### src/rtl/pipeline_hazard_ctrl_if.sv
//------------------------------------------------------------------------------
// Module      : pipeline_hazard_ctrl_if
// Description : Hazard controller bus (ID/EX/MEM status in, fetch controls out)
// Revision    : 1.0 - initial release
//------------------------------------------------------------------------------
`default_nettype none

interface pipeline_hazard_ctrl_if #(
    parameter int PC_W  = 8,
    parameter int REG_W = 4,
    parameter int CNT_W = 16
);
    logic              id_valid;
    logic [15:0]       id_instr;
    logic              ex_mem_read;
    logic [REG_W-1:0]  ex_rd;
    logic              ex_branch_taken;
    logic [PC_W-1:0]   ex_branch_target;
    logic              mem_busy;

    logic              stall;
    logic              stall_id;
    logic              bubble_ex;
    logic              flush;
    logic              flush_id;
    logic              PC_sel;
    logic              Jump;
    logic [PC_W-1:0]   branch_target;
    logic              halted;
    logic              mem_err;
    logic [CNT_W-1:0]  stall_cnt;
    logic [CNT_W-1:0]  flush_cnt;

    modport master (
        output id_valid, id_instr, ex_mem_read, ex_rd,
               ex_branch_taken, ex_branch_target, mem_busy,
        input  stall, stall_id, bubble_ex, flush, flush_id, PC_sel, Jump,
               branch_target, halted, mem_err, stall_cnt, flush_cnt
    );

    modport slave (
        input  id_valid, id_instr, ex_mem_read, ex_rd,
               ex_branch_taken, ex_branch_target, mem_busy,
        output stall, stall_id, bubble_ex, flush, flush_id, PC_sel, Jump,
               branch_target, halted, mem_err, stall_cnt, flush_cnt
    );
endinterface

`default_nettype wire

### src/rtl/pipeline_hazard_ctrl.sv
//------------------------------------------------------------------------------
// Module      : pipeline_hazard_ctrl
// Description : Pipeline sequencer: stall/flush/jump control, load-use bubbles,
//               memory freeze with timeout, halt latch, performance counters
// Revision    : 1.0 - initial release
//------------------------------------------------------------------------------
`default_nettype none

module pipeline_hazard_ctrl #(
    parameter int          PC_W        = 8,
    parameter int          REG_W       = 4,
    parameter logic [3:0]  OP_LOAD     = 4'h8,
    parameter logic [3:0]  OP_JMP      = 4'hC,
    parameter logic [3:0]  OP_HLT      = 4'hF,
    parameter int          MEM_TIMEOUT = 15,
    parameter int          CNT_W       = 16
) (
    input  wire logic                clk,
    input  wire logic                reset,
    pipeline_hazard_ctrl_if.slave    bus
);
    localparam int WAIT_W = $clog2(MEM_TIMEOUT + 1);
    localparam logic [WAIT_W-1:0] c_wait_max = WAIT_W'(MEM_TIMEOUT);

    typedef enum logic [1:0] {
        S_RUN      = 2'd0,
        S_MEM_WAIT = 2'd1,
        S_HALT     = 2'd2
    } state_t;

    state_t              r_state;
    state_t              w_state_nxt;
    logic [WAIT_W-1:0]   r_wait_cnt;
    logic [WAIT_W-1:0]   w_wait_nxt;
    logic                r_mem_err;
    logic [CNT_W-1:0]    r_stall_cnt;
    logic [CNT_W-1:0]    r_flush_cnt;

    logic [3:0]          w_opcode;
    logic [REG_W-1:0]    w_rs1;
    logic [REG_W-1:0]    w_rs2;
    logic                w_load_use;
    logic                w_is_jmp;
    logic                w_is_hlt;
    logic                w_run_eval;

    logic                w_stall;
    logic                w_stall_id;
    logic                w_bubble_ex;
    logic                w_flush;
    logic                w_flush_id;
    logic                w_pc_sel;
    logic                w_jump;

    // The loader opcode and rd field are decoded elsewhere; only EX's load flag matters here.
    logic w_unused_fields;
    assign w_unused_fields = &{1'b0, bus.id_instr[11:8], OP_LOAD};

    assign w_opcode   = bus.id_instr[15:12];
    assign w_rs1      = bus.id_instr[4 +: REG_W];
    assign w_rs2      = bus.id_instr[0 +: REG_W];
    assign w_is_jmp   = bus.id_valid && (w_opcode == OP_JMP);
    assign w_is_hlt   = bus.id_valid && (w_opcode == OP_HLT);
    assign w_load_use = bus.id_valid && bus.ex_mem_read &&
                        ((bus.ex_rd == w_rs1) || (bus.ex_rd == w_rs2)) &&
                        !w_is_jmp && !w_is_hlt;

    always_comb begin
        w_state_nxt = r_state;
        w_run_eval  = 1'b0;
        w_stall     = 1'b0;
        w_stall_id  = 1'b0;
        w_bubble_ex = 1'b0;
        w_flush     = 1'b0;
        w_flush_id  = 1'b0;
        w_pc_sel    = 1'b0;
        w_jump      = 1'b0;

        case (r_state)
            S_RUN: begin
                if (bus.mem_busy) begin
                    w_stall     = 1'b1;
                    w_stall_id  = 1'b1;
                    w_state_nxt = S_MEM_WAIT;
                end else begin
                    w_run_eval = 1'b1;
                end
            end
            S_MEM_WAIT: begin
                if (bus.mem_busy) begin
                    w_stall    = 1'b1;
                    w_stall_id = 1'b1;
                end else begin
                    // Release cycle resolves whatever EX/ID held during the freeze.
                    w_run_eval  = 1'b1;
                    w_state_nxt = S_RUN;
                end
            end
            S_HALT: begin
                w_stall    = 1'b1;
                w_stall_id = 1'b1;
            end
            default: begin
                w_state_nxt = S_RUN;
            end
        endcase

        if (w_run_eval) begin
            if (bus.ex_branch_taken) begin
                w_pc_sel   = 1'b1;
                w_flush    = 1'b1;
                w_flush_id = 1'b1;
            end else if (w_is_hlt) begin
                w_stall     = 1'b1;
                w_stall_id  = 1'b1;
                w_state_nxt = S_HALT;
            end else if (w_is_jmp) begin
                w_jump  = 1'b1;
                w_flush = 1'b1;
            end else if (w_load_use) begin
                w_stall     = 1'b1;
                w_stall_id  = 1'b1;
                w_bubble_ex = 1'b1;
            end
        end
    end

    // Wait counter tracks consecutive busy cycles, including the one that entered the freeze.
    always_comb begin
        w_wait_nxt = '0;
        if (bus.mem_busy) begin
            if (r_state == S_RUN) begin
                w_wait_nxt = WAIT_W'(1);
            end else if (r_state == S_MEM_WAIT) begin
                w_wait_nxt = (r_wait_cnt == c_wait_max) ? r_wait_cnt
                                                         : r_wait_cnt + WAIT_W'(1);
            end
        end
    end

    always_ff @(posedge clk) begin
        if (!reset) begin
            r_state     <= S_RUN;
            r_wait_cnt  <= '0;
            r_mem_err   <= 1'b0;
            r_stall_cnt <= '0;
            r_flush_cnt <= '0;
        end else begin
            r_state    <= w_state_nxt;
            r_wait_cnt <= w_wait_nxt;
            if (w_wait_nxt == c_wait_max) begin
                r_mem_err <= 1'b1;
            end
            if (w_stall && (r_stall_cnt != {CNT_W{1'b1}})) begin
                r_stall_cnt <= r_stall_cnt + CNT_W'(1);
            end
            if (w_flush && (r_flush_cnt != {CNT_W{1'b1}})) begin
                r_flush_cnt <= r_flush_cnt + CNT_W'(1);
            end
        end
    end

    assign bus.stall         = w_stall;
    assign bus.stall_id      = w_stall_id;
    assign bus.bubble_ex     = w_bubble_ex;
    assign bus.flush         = w_flush;
    assign bus.flush_id      = w_flush_id;
    assign bus.PC_sel        = w_pc_sel;
    assign bus.Jump          = w_jump;
    assign bus.branch_target = bus.ex_branch_target;
    assign bus.halted        = (r_state == S_HALT);
    assign bus.mem_err       = r_mem_err;
    assign bus.stall_cnt     = r_stall_cnt;
    assign bus.flush_cnt     = r_flush_cnt;

endmodule

`default_nettype wire
### src/flat_wrapper.sv
// flat-port wrapper written by rule: the top's interface ports become plain ports
module pipeline_hazard_ctrl_flat 
#(
    parameter int          PC_W        = 8,
    parameter int          REG_W       = 4,
    parameter logic [3:0]  OP_LOAD     = 4'h8,
    parameter logic [3:0]  OP_JMP      = 4'hC,
    parameter logic [3:0]  OP_HLT      = 4'hF,
    parameter int          MEM_TIMEOUT = 15,
    parameter int          CNT_W       = 16
)
  (clk, reset, bus_id_valid, bus_id_instr, bus_ex_mem_read, bus_ex_rd, bus_ex_branch_taken, bus_ex_branch_target, bus_mem_busy, bus_stall, bus_stall_id, bus_bubble_ex, bus_flush, bus_flush_id, bus_PC_sel, bus_Jump, bus_branch_target, bus_halted, bus_mem_err, bus_stall_cnt, bus_flush_cnt);
  pipeline_hazard_ctrl_if #(.PC_W(PC_W), .REG_W(REG_W), .CNT_W(CNT_W)) bus_i ();
  input  wire logic clk;
  input  wire logic reset;
  input wire logic [$bits(bus_i.id_valid)-1:0] bus_id_valid;
  input wire logic [$bits(bus_i.id_instr)-1:0] bus_id_instr;
  input wire logic [$bits(bus_i.ex_mem_read)-1:0] bus_ex_mem_read;
  input wire logic [$bits(bus_i.ex_rd)-1:0] bus_ex_rd;
  input wire logic [$bits(bus_i.ex_branch_taken)-1:0] bus_ex_branch_taken;
  input wire logic [$bits(bus_i.ex_branch_target)-1:0] bus_ex_branch_target;
  input wire logic [$bits(bus_i.mem_busy)-1:0] bus_mem_busy;
  output wire logic [$bits(bus_i.stall)-1:0] bus_stall;
  output wire logic [$bits(bus_i.stall_id)-1:0] bus_stall_id;
  output wire logic [$bits(bus_i.bubble_ex)-1:0] bus_bubble_ex;
  output wire logic [$bits(bus_i.flush)-1:0] bus_flush;
  output wire logic [$bits(bus_i.flush_id)-1:0] bus_flush_id;
  output wire logic [$bits(bus_i.PC_sel)-1:0] bus_PC_sel;
  output wire logic [$bits(bus_i.Jump)-1:0] bus_Jump;
  output wire logic [$bits(bus_i.branch_target)-1:0] bus_branch_target;
  output wire logic [$bits(bus_i.halted)-1:0] bus_halted;
  output wire logic [$bits(bus_i.mem_err)-1:0] bus_mem_err;
  output wire logic [$bits(bus_i.stall_cnt)-1:0] bus_stall_cnt;
  output wire logic [$bits(bus_i.flush_cnt)-1:0] bus_flush_cnt;
  assign bus_i.id_valid = bus_id_valid;
  assign bus_i.id_instr = bus_id_instr;
  assign bus_i.ex_mem_read = bus_ex_mem_read;
  assign bus_i.ex_rd = bus_ex_rd;
  assign bus_i.ex_branch_taken = bus_ex_branch_taken;
  assign bus_i.ex_branch_target = bus_ex_branch_target;
  assign bus_i.mem_busy = bus_mem_busy;
  assign bus_stall = bus_i.stall;
  assign bus_stall_id = bus_i.stall_id;
  assign bus_bubble_ex = bus_i.bubble_ex;
  assign bus_flush = bus_i.flush;
  assign bus_flush_id = bus_i.flush_id;
  assign bus_PC_sel = bus_i.PC_sel;
  assign bus_Jump = bus_i.Jump;
  assign bus_branch_target = bus_i.branch_target;
  assign bus_halted = bus_i.halted;
  assign bus_mem_err = bus_i.mem_err;
  assign bus_stall_cnt = bus_i.stall_cnt;
  assign bus_flush_cnt = bus_i.flush_cnt;
  pipeline_hazard_ctrl #(.PC_W(PC_W), .REG_W(REG_W), .OP_LOAD(OP_LOAD), .OP_JMP(OP_JMP), .OP_HLT(OP_HLT), .MEM_TIMEOUT(MEM_TIMEOUT), .CNT_W(CNT_W)) u_core (.clk(clk), .reset(reset), .bus(bus_i));
endmodule
### config.mk
export PLATFORM = asap7
export DESIGN_NAME = pipeline_hazard_ctrl_flat
export DESIGN_NICKNAME = d
export VERILOG_FILES = /design/src/rtl/pipeline_hazard_ctrl_if.sv /design/src/rtl/pipeline_hazard_ctrl.sv /design/src/flat_wrapper.sv
export SDC_FILE = /design/constraint.sdc
export NUM_CORES = 1
export LEC_CHECK = 0
export ABC_AREA = 0
export BUFFER_PORTS_ARGS = -buffer_cell BUFx2_ASAP7_75t_R
export CAP_MARGIN = 20
export CORE_MARGIN = 2
export CORE_UTILIZATION = 40
export CORNER = BC
export CTS_CLUSTER_DIAMETER = 40
export DETAILED_ROUTE_END_ITERATION = 10
export GPL_TIMING_DRIVEN = 0
export PLACE_DENSITY = 0.67
export SYNTH_ARGS = -nofsm -noshare
export SYNTH_HDL_FRONTEND = slang
export SYNTH_SLANG_ARGS = --single-unit
### constraint.sdc
# times in ps, capacitances in fF
create_clock -name clk -period 256 [get_ports clk]
set_input_delay 38.4 -clock clk [delete_from_list [all_inputs] [get_ports clk]]
set_output_delay 38.4 -clock clk [all_outputs]
set_load 0.5 [all_outputs]
# == Word-level counts from Yosys, hierarchy flattened ==
# Index checks and enable logic that the tools add are counted.
# totals
regBits,39
inputBits,34
out_inout_bits,49
elab_cells,63
# classes
add_sub_neg,3
eq_ne,10
muxes,32
n_reduce_logical,13
# ops
op,n
"16-bit by 1-bit adder with 16-bit output, second input constant",2
"16-bit != test, second input constant",2
1-bit 2-to-1 mux,21
"4-bit == test, second input constant",4
4-bit 2-to-1 mux,4
2-bit 2-to-1 mux,5
4-bit == test,2
1-bit logical AND,8
2-bit case mux with 3 select lines,1
"4-bit by 1-bit adder with 4-bit output, second input constant",1
"2-bit by 1-bit == test with 1-bit output, second input constant",1
"2-bit == test, second input constant",1
1-bit logical NOT,2
2-bit logical NOT,1
1-bit case mux with 2 select lines,1
2-bit OR reduction,1
1-bit logical OR,1

# == Logic depth before layout (Yosys ltp) ==
# logic_depth
ltp_word,11
ltp_mapped,8
ltp_nobuf,6

# == Worst setup path after synthesis ==
# Ideal clock, no wire load.
# synth_timing
path_type,reg2reg
from,"register u_core.r_stall_cnt[3], in the netlist u_core.bus.stall_cnt[3]"
to,"register u_core.r_stall_cnt[13], in the netlist u_core.bus.stall_cnt[13]"
setup_time_ps,15.2
arrival_time_ps,210.3
required_ps,240.8
setup_slack_ps,30.5
path_stages_with_launch,7
synth_period_minus_slack_ps,225.5
cell_sequence,DFFHQNx1 > OR5x1 > OR4x2 > OR3x1 > OR3x1 > OAI21x1 > AND3x2
# synth_via
elab_chain_cells,2
# synth_rtl
element,line_no,source
"start, declared",pipeline_hazard_ctrl.sv:36,logic [CNT_W-1:0] r_stall_cnt;
"start signal, assigned",pipeline_hazard_ctrl.sv:155,r_stall_cnt <= r_stall_cnt + CNT_W'(1);
branches (longest 2 deep; another with 16-bit by 1-bit adder with 16-bit output),-,
# Several ways; the timed one is not identified.
# A chain may end at the register's enable or synchronous reset.

# == Worst setup path in the final report ==
# layout_timing
from,register u_core.r_state[1]
to,output bus_stall_id
# layout_via
elab_chain_cells,8
# layout_rtl
element,line_no,source
"start, declared",pipeline_hazard_ctrl.sv:31,state_t r_state;
"start signal, assigned",pipeline_hazard_ctrl.sv:149,r_state <= w_state_nxt;
2-bit by 1-bit == test with 1-bit output or 2-bit logical NOT (tied branches),pipeline_hazard_ctrl.sv:79,case (r_state)
2-bit OR reduction (no source line),-,
1-bit case mux with 2 select lines,pipeline_hazard_ctrl.sv:79,
1-bit 2-to-1 mux,pipeline_hazard_ctrl.sv:120,end else if (w_load_use) begin
1-bit 2-to-1 mux,pipeline_hazard_ctrl.sv:117,end else if (w_is_jmp) begin
1-bit 2-to-1 mux,pipeline_hazard_ctrl.sv:113,end else if (w_is_hlt) begin
1-bit 2-to-1 mux,pipeline_hazard_ctrl.sv:109,if (bus.ex_branch_taken) begin
1-bit 2-to-1 mux *,pipeline_hazard_ctrl.sv:108,if (w_run_eval) begin
"end, declared",flat_wrapper.sv:24,output wire logic [$bits(bus_i.stall_id)-1:0] bus_stall_id;
# Mark *: on every way between the ends. The rest lies on a longest branch, timed or not.

==> flow_summary_export.csv <==
group,metric,value,unit
die,dieHeight,12.8,microns
critical_path,crit_type,"register to primary output",
sta,final_hold_viol_count,0,
critical_path,critPathMaxFanout,6,
synthesis,synth_top_area_share,36.7,%
layout,layout-drive-gt1-share,45.8,%
detailed_routing,vias,2392,
critical_path,crit_chain,"INVx1 -> AND2x2 -> AO221x1 -> NOR2x2 -> BUFx6f -> INVx1 -> BUFx2 -> BUFx2",
worst_hold_path,hp-class,"input port to register",
synthesis,synth_nets,289,
placed_design,port_buffers,70,
synthesis,yosysWarnings,1,
global_routing,grt.overflow.total,0,
layout,diodes,0,
clock_tree,cts_tree,"done",
sta,fmax,4080,MHz
layout,final_area,39.2,sq um
clock_tree,clock_path_buffers,2,
global_routing,grt_max_degree,13,
global_routing,grt_pass1_vias,2227,
detailed_routing,wl,697,microns
layout,syn2layout_area_growth,26.5,%
power,vdd_drop_max,0.00278,V
clock_tree,htree_levels,2,
synthesis,synth_area_leaders,"DFFHQNx1 37%, XNOR2x2 6.7%, INVx1 6.4%",
sta,slew_headroom,78.6,%
critical_path,slowest_delay,53,ps
sta,slew_violations,0,
critical_path,cp.arrival,207,ps
flow_run,maxCapViolCount,0,
detailed_routing,wire_per_inst,1.75,microns
power,power_density,11200,nW/um^2
power,power.leakage,25.0,nW
synthesis,yosysUniqueCellTypes,31,
sta,tightest_slew,68.6,ps
sta,fin_crit_sh,95.7,%
placed_design,place_congestion,0.535,
sta,rsz0062_at_grt,"false",
critical_path,crit_path_end_kind,"primary output",
clock_tree,clk_latency,40,ps
detailed_routing,drt-vias-per-instance,6.01,
die,die_w,12.8,microns
run_status,status,"complete, no violations",
synthesis,synthesis.area,31.0,sq um
synthesis,seq_area_frac_synth,36.7,%
die,rows,31,
detailed_routing,first_iter_violations,68,
critical_path,critPathLaunchType,"register",
critical_path,critPathBufInv,5,
die,die_area,164,sq um
clock_tree,root_buffer,"BUFx2",
sta,fin_crit,245,ps
layout,n_fill_cell,461,
critical_path,required,218,ps
sta,skew,4.11,ps
clock_tree,clock-sinks,39,
placed_design,place_area,37.9,sq um
critical_path,cpMaxStageDelayCell,"DFFHQNx2",
synthesis,synth_area_per_cell,0.121,sq um
layout,finalNetCount,369,
synthesis,synth_top_cell_by_area,"DFFHQNx1",
clock_tree,clk_pin_slew,26,ps
layout,fin_util,53.8,%
die,io_pins,83,
placed_design,dp_hpwl,578,microns
die,core,72.8,sq um
critical_path,crit_family,"buffers and inverters",
detailed_routing,postRouteAntennaNets,0,
synthesis,syn_inst,255,
global_routing,grt_first_pass_wirelength,1.09,mm
detailed_routing,drc_errors,0,
detailed_routing,first_pass_iters,3,
clock_tree,cts_buffers,5,
die,initial_core_util,42.6,%
sta,setup_viol,0,
global_routing,grt_util_all_layers,5.10,%
clock_tree,hold_buffers,0,
synthesis,synth-seq-cells,39,
==> layer usage <==
layer | routed length, microns | global-route usage [%] | vias to the layer above
M7 | 0 | 0 | -
M5 | 34 | 2.08 | 0
M1 | - | - | 1001
M6 | 0 | 0 | 0
M3 | 303 | 9.19 | 131
M4 | 105 | 4.15 | 44
M2 | 253 | 9.78 | 1216
==> path summary, 6_finish.rpt <==
check	endpoint	slack [ps]	from	cells after the start
worst max register to register	u_core.bus.stall_cnt[13]	22	u_core.bus.stall_cnt[3]	6
worst min-delay path	u_core.r_state[0]	12	reset	2
worst min register to register	u_core.bus.flush_cnt[15]	37	u_core.bus.flush_cnt[15]	1
worst max-delay path	bus_stall_id	11	u_core.r_state[1]	8
==> placed cells by master, fill, tap and decap left out, drive strengths merged <==
| cell type | Yosys | routed |
|---|---|---|
| AND2 | 12 | 12 |
| AND3 | 19 | 19 |
| AND4 | 2 | 2 |
| AND5 | 2 | 2 |
| AO21 | 10 | 10 |
| AO211 | 1 | 1 |
| AO221 | 1 | 1 |
| AOI21 | 7 | 7 |
| AOI211 | 2 | 2 |
| BUF | 18 | 98 |
| DFFHQN | 39 | 39 |
| INV | 45 | 46 |
| NAND2 | 9 | 9 |
| NOR2 | 11 | 11 |
| NOR3 | 3 | 3 |
| OA21 | 2 | 2 |
| OA211 | 10 | 10 |
| OA22 | 1 | 1 |
| OAI21 | 7 | 7 |
| OR2 | 5 | 5 |
| OR3 | 23 | 23 |
| OR4 | 11 | 11 |
| OR5 | 2 | 2 |
| XNOR2 | 13 | 13 |
==> logic make-up (layout without fill, tap and decap cells) <==
| group | after synthesis | count (layout) | share of synthesized area, % |
|---|---|---|---|
| AOI/OAI and AO/OA | 41 | 41 | 15.3 |
| xor gates and xnor gates | 13 | 13 | 6.73 |
| buffers and inverters | 63 | 144 | 11.0 |
| DFF | 39 | 39 | 36.7 |
| and+or+nand+nor | 99 | 99 | 30.2 |
==> through the flow <==
stage / worst slack, ps / total power, mW / cells / TNS [ps] / hold slack [ps]
after floorplan: 30.5 / 0.282 / 255 / 0 / 35.3
after global placement: -0.825 / 0.302 / 387 / -0.825 / 36.1
after detailed placement: -2.05 / 0.303 / 387 / -2.05 / 36.5
after CTS: 4.83 / 0.442 / 400 / 0 / 11.0
after global routing: 0.880 / 0.452 / 398 / 0 / 9.29
final: 10.9 / 0.440 / 398 / 0 / 11.6
==> worst register-to-register path, stage by stage (launching register included) <==
cell	delay, ps
DFFHQNx1	50
OR5x1	47
OR4x2	45
OR3x1	30
OR3x1	26
OAI21x1	10
AND3x2	21
==> state kept, by name (all words and copies together), names as in the netlist <==
register,flops
u_core.bus.flush_cnt,16
u_core.bus.mem_err,1
u_core.bus.stall_cnt,16
u_core.r_state,2
u_core.r_wait_cnt,4
==> repair_timing <==
| item | CTS | global route |
|---|---|---|
| pin swaps | 1 | 0 |
| endpoints found under the setup margin | 2 | 1 |
| resized for setup | 3 | 1 |
| setup buffers | 5 | 0 |
| gates cloned | 0 | 0 |
| hold endpoints to repair | 0 | 0 |
==> cells in the mapped netlist (all sizes together) <==
library cell  count
INV              45
DFFHQN           39
OR3              23
AND3             19
BUF              18
XNOR2            13
AND2             12
NOR2             11
OR4              11
AO21             10
OA211            10
NAND2             9
AOI21             7
OAI21             7
OR2               5
NOR3              3
AND4              2
AND5              2
AOI211            2
OA21              2
OR5               2
AO211             1
AO221             1
OA22              1
==> area by class of cell <==
cell class | count | area (sq um) | share of cell area (%)
Sequential cell | 39 | 11.4 | 29.1
Clock inverter | 1 | 0.0729 | 0.186
Clock buffer | 7 | 0.714 | 1.82
Multi-Input combinational cell | 153 | 16.4 | 41.8
Buffer | 17 | 1.39 | 3.54
Timing Repair Buffer | 74 | 5.45 | 13.9
Tap cell | 62 | 1.81 | 4.62
Inverter | 45 | 1.97 | 5.03
==> power breakdown <==
part | internal [mW] | total, mW | leakage [nW] | switching (mW)
sequential | 0.232 | 0.236 | 6.46 | 0.00389
clock | 0.0644 | 0.144 | 0.582 | 0.0800
combinational | 0.0345 | 0.0596 | 18.0 | 0.0250
Note: power is estimated with default switching activity, not from simulation.
